[src/rtl/sensor_conditioner.sv]
// Synchronizes, debounces and edge-detects the raw sensor pin, and measures the rise-to-rise period.
// Latency SYNC_STAGES+DEBOUNCE_CYCLES-1 edges from first sampling edge; no backpressure (free-running).
module sensor_conditioner #(
  parameter int SYNC_STAGES     = 2,
  parameter int DEBOUNCE_CYCLES = 4,
  parameter int PERIOD_W        = 16,
  parameter int GLITCH_W        = 8
) (
  input  logic                clk,
  input  logic                rst_n,
  input  logic                sensor,
  output logic                sensor_clean,
  output logic                rise_pulse,
  output logic                fall_pulse,
  output logic [PERIOD_W-1:0] period,
  output logic                period_valid,
  output logic                period_ovf,
  output logic [GLITCH_W-1:0] glitch_cnt
);

  localparam int DCNT_W = (DEBOUNCE_CYCLES < 2) ? 1 : $clog2(DEBOUNCE_CYCLES + 1);
  localparam logic [DCNT_W-1:0]   DCNT_MAX = DCNT_W'(DEBOUNCE_CYCLES);
  localparam logic [PERIOD_W-1:0] PCNT_MAX = '1;
  localparam logic [GLITCH_W-1:0] GLITCH_MAX = '1;
  localparam logic [PERIOD_W-1:0] PCNT_ONE = PERIOD_W'(1);

  typedef enum logic [1:0] {STABLE_LOW, QUAL_HIGH, STABLE_HIGH, QUAL_LOW} state_t;

  logic [SYNC_STAGES-1:0] sync_q, sync_d;
  state_t                 state_q, state_d;
  logic [DCNT_W-1:0]      dcnt_q, dcnt_d, dcnt_inc;
  logic                   rise_q, rise_d;
  logic                   fall_q, fall_d;
  logic                   glitch_inc;
  logic [GLITCH_W-1:0]    glitch_q, glitch_d;
  logic                   armed_q, armed_d;
  logic [PERIOD_W-1:0]    pcnt_q, pcnt_d;
  logic [PERIOD_W-1:0]    period_q, period_d;
  logic                   pv_q, pv_d;
  logic                   ovf_q, ovf_d;
  logic                   s_sync;

  assign s_sync = sync_q[SYNC_STAGES-1];

  always_comb begin
    sync_d = {sync_q[SYNC_STAGES-2:0], sensor};
  end

  always_comb begin
    state_d    = state_q;
    dcnt_d     = dcnt_q;
    rise_d     = 1'b0;
    fall_d     = 1'b0;
    glitch_inc = 1'b0;
    dcnt_inc   = dcnt_q + 1'b1;
    case (state_q)
      STABLE_LOW: begin
        if (s_sync) begin
          if (DEBOUNCE_CYCLES == 1) begin
            state_d = STABLE_HIGH;
            rise_d  = 1'b1;
            dcnt_d  = '0;
          end else begin
            state_d = QUAL_HIGH;
            dcnt_d  = DCNT_W'(1);
          end
        end
      end
      QUAL_HIGH: begin
        if (!s_sync) begin
          state_d    = STABLE_LOW;
          dcnt_d     = '0;
          glitch_inc = 1'b1;
        end else if (dcnt_inc == DCNT_MAX) begin
          state_d = STABLE_HIGH;
          rise_d  = 1'b1;
          dcnt_d  = '0;
        end else begin
          dcnt_d = dcnt_inc;
        end
      end
      STABLE_HIGH: begin
        if (!s_sync) begin
          if (DEBOUNCE_CYCLES == 1) begin
            state_d = STABLE_LOW;
            fall_d  = 1'b1;
            dcnt_d  = '0;
          end else begin
            state_d = QUAL_LOW;
            dcnt_d  = DCNT_W'(1);
          end
        end
      end
      QUAL_LOW: begin
        if (s_sync) begin
          state_d    = STABLE_HIGH;
          dcnt_d     = '0;
          glitch_inc = 1'b1;
        end else if (dcnt_inc == DCNT_MAX) begin
          state_d = STABLE_LOW;
          fall_d  = 1'b1;
          dcnt_d  = '0;
        end else begin
          dcnt_d = dcnt_inc;
        end
      end
      default: begin
        state_d = STABLE_LOW;
        dcnt_d  = '0;
      end
    endcase
  end

  always_comb begin
    glitch_d = glitch_q;
    if (glitch_inc && (glitch_q != GLITCH_MAX)) begin
      glitch_d = glitch_q + 1'b1;
    end
  end

  // Period bookkeeping keys off the rise event itself so period_valid lines up with rise_pulse.
  always_comb begin
    armed_d  = armed_q;
    pcnt_d   = pcnt_q;
    period_d = period_q;
    ovf_d    = ovf_q;
    pv_d     = 1'b0;
    if (armed_q && (pcnt_q != PCNT_MAX)) begin
      pcnt_d = pcnt_q + 1'b1;
    end
    if (rise_d) begin
      pcnt_d = PCNT_ONE;
      if (!armed_q) begin
        armed_d = 1'b1;
      end else begin
        period_d = pcnt_q;
        ovf_d    = (pcnt_q == PCNT_MAX);
        pv_d     = 1'b1;
      end
    end
  end

  always_ff @(posedge clk or negedge rst_n) begin
    if (!rst_n) begin
      sync_q   <= '0;
      state_q  <= STABLE_LOW;
      dcnt_q   <= '0;
      rise_q   <= 1'b0;
      fall_q   <= 1'b0;
      glitch_q <= '0;
      armed_q  <= 1'b0;
      pcnt_q   <= '0;
      period_q <= '0;
      pv_q     <= 1'b0;
      ovf_q    <= 1'b0;
    end else begin
      sync_q   <= sync_d;
      state_q  <= state_d;
      dcnt_q   <= dcnt_d;
      rise_q   <= rise_d;
      fall_q   <= fall_d;
      glitch_q <= glitch_d;
      armed_q  <= armed_d;
      pcnt_q   <= pcnt_d;
      period_q <= period_d;
      pv_q     <= pv_d;
      ovf_q    <= ovf_d;
    end
  end

  assign sensor_clean = (state_q == STABLE_HIGH) || (state_q == QUAL_LOW);
  assign rise_pulse   = rise_q;
  assign fall_pulse   = fall_q;
  assign period       = period_q;
  assign period_valid = pv_q;
  assign period_ovf   = ovf_q;
  assign glitch_cnt   = glitch_q;

endmodule
[config.mk]
export PLATFORM = asap7
export DESIGN_NAME = sensor_conditioner
export DESIGN_NICKNAME = d
export VERILOG_FILES = /design/src/rtl/sensor_conditioner.sv
export SDC_FILE = /design/constraint.sdc
export NUM_CORES = 1
export LEC_CHECK = 0
export BUFFER_PORTS_ARGS = -buffer_cell BUFx2_ASAP7_75t_R
export CORE_UTILIZATION = 25
export CORNER = TC
export CTS_CLUSTER_DIAMETER = 8
export DETAILED_ROUTE_END_ITERATION = 8
export RECOVER_POWER = 100
export SLEW_MARGIN = 25
export SYNTH_ARGS = -nofsm -noshare
export SYNTH_HDL_FRONTEND = slang
export SYNTH_SLANG_ARGS = --single-unit
[constraint.sdc]
# times in ps, capacitances in fF
create_clock -name clk -period 330 [get_ports clk]
set_input_delay 66 -clock clk [delete_from_list [all_inputs] [get_ports clk]]
set_output_delay 66 -clock clk [all_outputs]
set_load 2 [all_outputs]
After elaboration in Yosys (flattened, before gate mapping)

Index checks and enable logic that the tools add are counted.

Output and inout port bits: 29
Register bits after elaboration: 52

Multiplexer cells: 25
Reductions and logical operators: 8
Eq/ne operators: 11
$add $sub $neg: 3

Operators by type and width:

| kind                    | number |
|---|---|
| $mux W16                | 2 |
| $add A16 B1 Y16 const B | 1 |
| $eq A16 B16 Y1 const B  | 1 |
| $ne A16 B16 Y1 const B  | 1 |
| $mux W3                 | 5 |
| $mux W2                 | 6 |
| $pmux W3 S4             | 1 |
| $mux W1                 | 9 |
| $add A8 B1 Y8 const B   | 1 |
| $ne A8 B8 Y1 const B    | 1 |
| $pmux W2 S4             | 1 |
| $ne A3 B3 Y1 const B    | 2 |
| $eq A2 B2 Y1 const B    | 2 |
| $ne A2 B2 Y1 const B    | 2 |
| $reduce_and A2 Y1       | 2 |
| $reduce_and A4 Y1       | 1 |
| $add A3 B1 Y3 const B   | 1 |
| $eq A3 B3 Y1 const B    | 1 |
| $eq A2 B1 Y1 const B    | 1 |
| $logic_and A1 B1 Y1     | 2 |
| $logic_not A2 Y1        | 1 |
| $pmux W1 S2             | 1 |
| $reduce_bool A2 Y1      | 1 |
| $logic_or A1 B1 Y1      | 1 |

Depth between registers and ports, before layout

Depth after elaboration: 6
Gate-level depth with buffers: 8
Mapped depth without buffers: 6

Worst setup path after synthesis

OpenSTA, ideal clock, no wires.

Path kind: register to register
Start point: register pcnt_q[3]
End point: register pcnt_q[14]
Period minus slack after synthesis: 316.0 ps
Required time: 311.5 ps
Setup slack: 14.0 ps
Arrival: 297.5 ps
Setup time: 18.5 ps
Cell stages (with the launch flop): 8
Path through: DFFASRHQNx1 > BUFx6f > OR3x2 > OR5x1 > BUFx3 > OR5x1 > XOR2x2 > AND2x4

Cells in the longest elaborated chain, start to end: 3

RTL lines:

| what                                              | RTL line | RTL |
|---|---|---|
| start, declared                                   | 37       | `logic [PERIOD_W-1:0] pcnt_q, pcnt_d;` |
| start signal, assigned                            | 164      | `pcnt_q <= pcnt_d;` |
| $add A16 B1 Y16 or $ne A16 B16 Y1 (tied branches) | 129, 128 |  |
| $mux W16 or $logic_and A1 B1 Y1 (tied branches)   | 128      | `if (armed_q && (pcnt_q != PCNT_MAX)) begin` |
| $mux W16 or $reduce_bool A2 Y1 (tied branches)    | -        |  |

Several ways; a longest one is shown, not always the timed one. The select of a mux whose other input is x is not followed.
A chain may end at the register's enable or synchronous reset.

Worst setup path in the final report

Start point: register dcnt_q[1]
End point: register period_q[12], in the netlist period[12]

Cells in the longest elaborated chain, start to end: 6

RTL lines:

| what                        | RTL line | RTL |
|---|---|---|
| start, declared             | 31       | `logic [DCNT_W-1:0] dcnt_q, dcnt_d, dcnt_inc;` |
| start signal, assigned      | 159      | `dcnt_q <= dcnt_d;` |
| $add A3 B1 Y3               | 55       | `dcnt_inc = dcnt_q + 1'b1;` |
| $eq A3 B3 Y1                | 74       | `end else if (dcnt_inc == DCNT_MAX) begin` |
| $mux W1                     | 74       |  |
| $mux W1                     | 70       | `if (!s_sync) begin` |
| $mux W1                     | 56       | `case (state_q)` |
| $reduce_and A2 Y1 (no line) | -        |  |
| end signal, assigned        | 165      | `period_q <= period_d;` |
| end, declared               | 38       | `logic [PERIOD_W-1:0] period_q, period_d;` |

Every way passes these cells.

==> results.json <==
{
  "reg2regPathDepth": 6,
  "sequential_share_of_power_pct": 42.5,
  "ioPinCount": 32,
  "initial_utilization_pct": 25.7,
  "pin_count_of_the_biggest_net_entering_global_routing": 28,
  "timing.critical_path.from_type": "flip-flop",
  "drc": 0,
  "rsz0062_at_grt": "false",
  "routed_wl_um": 614,
  "route.detailed.wl_per_inst_um": 1.49,
  "die_height_um": 13.9,
  "numClockSinks": 52,
  "drt-initial-drc-count": 46,
  "synth.ff_latch_count": 52,
  "outcome": "finished, final reports clean",
  "power_per_cell_area_nw_per_um2": 12200,
  "cts_tree": "done",
  "antenna_left": 0,
  "gp_routability_congestion": 0.524,
  "critPathKind": "flip-flop to flip-flop",
  "timing_worst_slew_pin_value_ps": 119,
  "clockRootBuffer": "BUFx4_ASAP7_75t_R",
  "syn-mean-instance-area_um2": 0.156,
  "ys_seq_area_share_pct": 55.8,
  "first_pass_iters": 3,
  "post_route_cells_drive_above_1_share_pct": 30.4,
  "cell_rows": 43,
  "design.core.area_um2": 137,
  "routed_via_density": 5.45,
  "synth.cell_area_um2": 35.3,
  "place_ws_ps": 39.0,
  "netlist-cell-type-count": 27,
  "hpwl_um": 455,
  "ff_to_ff_setup_slack_ps": 31,
  "dr_total_vias": 2244,
  "grt_first_pass_wirelength_mm": 1.03,
  "final_max_slew_viol_count": 0,
  "grt_util_all_layers_pct": 4.13,
  "skew_ps": 3.49,
  "timing.hold.worst.class": "input port to async pin",
  "leakage_nw": 30.6,
  "crit_path_max_fanout": 13,
  "finalNetCount": 329,
  "fin_crit_sh_pct": 90.5,
  "critical_path_required_time_ps": 373,
  "fin_ws_ps": 31.3,
  "placed_instances": 404,
  "setup_total_negative_slack_ps": 0,
  "die-area_um2": 193,
  "timing.rr.end": "period[12]",
  "cts.path.max_buffers": 2,
  "count_of_warnings_emitted_by_yosys": 1,
  "number_of_global_route_vias_before_repair": 2214,
  "clkPwrFrac_pct": 18.7,
  "most_used_cells_in_the_layout_excluding_fill_and_tap_cells": "52 x DFFASRHQNx1_ASAP7_75t_R, 52 x TIEHIx1_ASAP7_75t_R, 38 x BUFx2_ASAP7_75t_R",
  "p_sw_mw": 0.199,
  "vdd.ir_drop.worst_mv": 3.74,
  "clk-insertion-delay-late_ps": 60,
  "p_comb_share_pct": 38.8,
  "syn2layout_area_growth_pct": 24.3,
  "numCtsBuffers": 5,
  "finalHoldViolations": 0,
  "reg2reg_from": "dcnt_q[1]",
  "p_sw_share_pct": 37.2,
  "clock_tree.htree_level_count": 2,
  "antenna_cells_inserted": 0,
  "grt_overflow_total": 0,
  "setup_viol": 0,
  "slew_headroom_pct": 62.7,
  "maxcap_violations": 0,
  "cellInternalPower_mw": 0.335,
  "die_width_um": 13.9,
  "worstSetupEndpointType": "flip-flop",
  "stdcell_count": 412,
  "final_worst_path_period_need_ps": 299,
  "achievable-frequency_mhz": 3350,
  "clock_transition_at_the_registers_of_the_reported_paths_ps": 28,
  "synthCells": 227,
  "port-buffer-count": 31,
  "critical_path_arrival_ps": 342
}
==> synthesized netlist by cell type, drive strengths merged <==
cell | n | share of area (%)
AND2 | 10 | 2.6
AND3 | 8 | 2.0
AND4 | 1 | 0.29
AO21 | 6 | 1.5
AOI21 | 2 | 0.66
BUF | 8 | 1.9
DFFASRHQN | 52 | 56
INV | 36 | 4.5
NAND2 | 22 | 5.5
NOR2 | 11 | 2.7
NOR3 | 1 | 0.45
OA21 | 18 | 5.2
OA211 | 2 | 0.66
OAI21 | 12 | 4.0
OR2 | 3 | 0.74
OR3 | 9 | 2.3
OR4 | 10 | 2.9
OR5 | 5 | 1.7
TIEHI | 1 | 0.12
XNOR2 | 7 | 3.2
XOR2 | 3 | 1.4
==> sequential cells by signal, indices dropped and copies added, names as in the netlist <==
signal        count
period_ovf        1
glitch_cnt        8
sync_q            2
period_valid      1
state_q           2
armed_q           1
rise_pulse        1
fall_pulse        1
dcnt_q            3
period           16
pcnt_q           16
==> how the worst max path moves through the flow <==
stage	cells past startpoint	start	to
after floorplan	7	pcnt_q[3]	pcnt_q[14]
after global placement	5	pcnt_q[0]	pcnt_q[14]
after detailed placement	5	pcnt_q[0]	pcnt_q[14]
after CTS	5	pcnt_q[0]	pcnt_q[14]
after global routing	6	dcnt_q[1]	period[4]
final	6	dcnt_q[1]	period[12]
==> cell type report <==
type	instances	area [um^2]
Clock inverter	1	0.102
Multi-Input combinational cell	130	13.3
Fill cell	677	93.4
Tap cell	86	2.51
Inverter	36	1.57
Clock buffer	6	0.685
Timing Repair Buffer	49	3.73
Tie cell	52	2.27
Sequential cell	52	19.7
==> worst max-delay path, cell delays in order (launching register included) <==
cell and delay, ps:
DFFASRHQNx1_ASAP7_75t_R 69, OR2x2_ASAP7_75t_R 31, OR5x1_ASAP7_75t_R 52, OR2x2_ASAP7_75t_R 28, INVx1_ASAP7_75t_R 21, BUFx2_ASAP7_75t_R 47, OA21x2_ASAP7_75t_R 32
==> power by group through the flow <==
stage | Combinational [mW] | Clock [mW] | Sequential [mW]
5_1_grt | 0.220 | 0.108 | 0.231
3_5_place_dp | 0.209 | 0 | 0.232
6_report | 0.207 | 0.0997 | 0.227
2_1_floorplan | 0.158 | 0 | 0.230
3_3_place_gp | 0.207 | 0 | 0.231
4_1_cts | 0.210 | 0.103 | 0.228
==> kinds of logic (layout without fill, tap and decap cells) <==
family | Yosys count | count (layout) | share of synthesized area [%]
other | 1 | 52 | 0.124
flip-flops | 52 | 52 | 55.8
XOR/XNOR | 10 | 10 | 4.58
buffers and inverters | 44 | 92 | 6.40
AND/OR/NAND/NOR | 80 | 80 | 21.1
AO/OA/AOI/OAI | 40 | 40 | 12.0
==> routing by layer <==
layer	vias to the layer above	routed length, um	track usage (%)
M7	-	0	0
M2	1260	235	8.70
M6	0	0	0
M1	875	-	-
M5	0	19	1.41
M3	86	304	8.08
M4	23	55	2.13
==> through the flow <==
step | instance area (um^2) | util [%] | hold WS, ps | power [mW]
finish | 43.9 | 32.0 | 17.8 | 0.534
global route | 43.9 | 32.0 | 14.2 | 0.559
CTS | 44.1 | 32.1 | 0.367 | 0.541
detailed placement | 43.3 | 31.5 | 47.8 | 0.442
global placement | 43.3 | 31.5 | 47.3 | 0.439
floorplan | 37.5 | - | 44.8 | 0.387
==> repair_timing <==
action                                 in CTS  in global routing
resized for setup                           0                  0
setup buffers                               0                  0
hold buffers                                0                  1
setup endpoints to repair                   0                  0
endpoints found under the hold margin       0                  1
No activity file was read; power rests on OpenSTA's default activity.
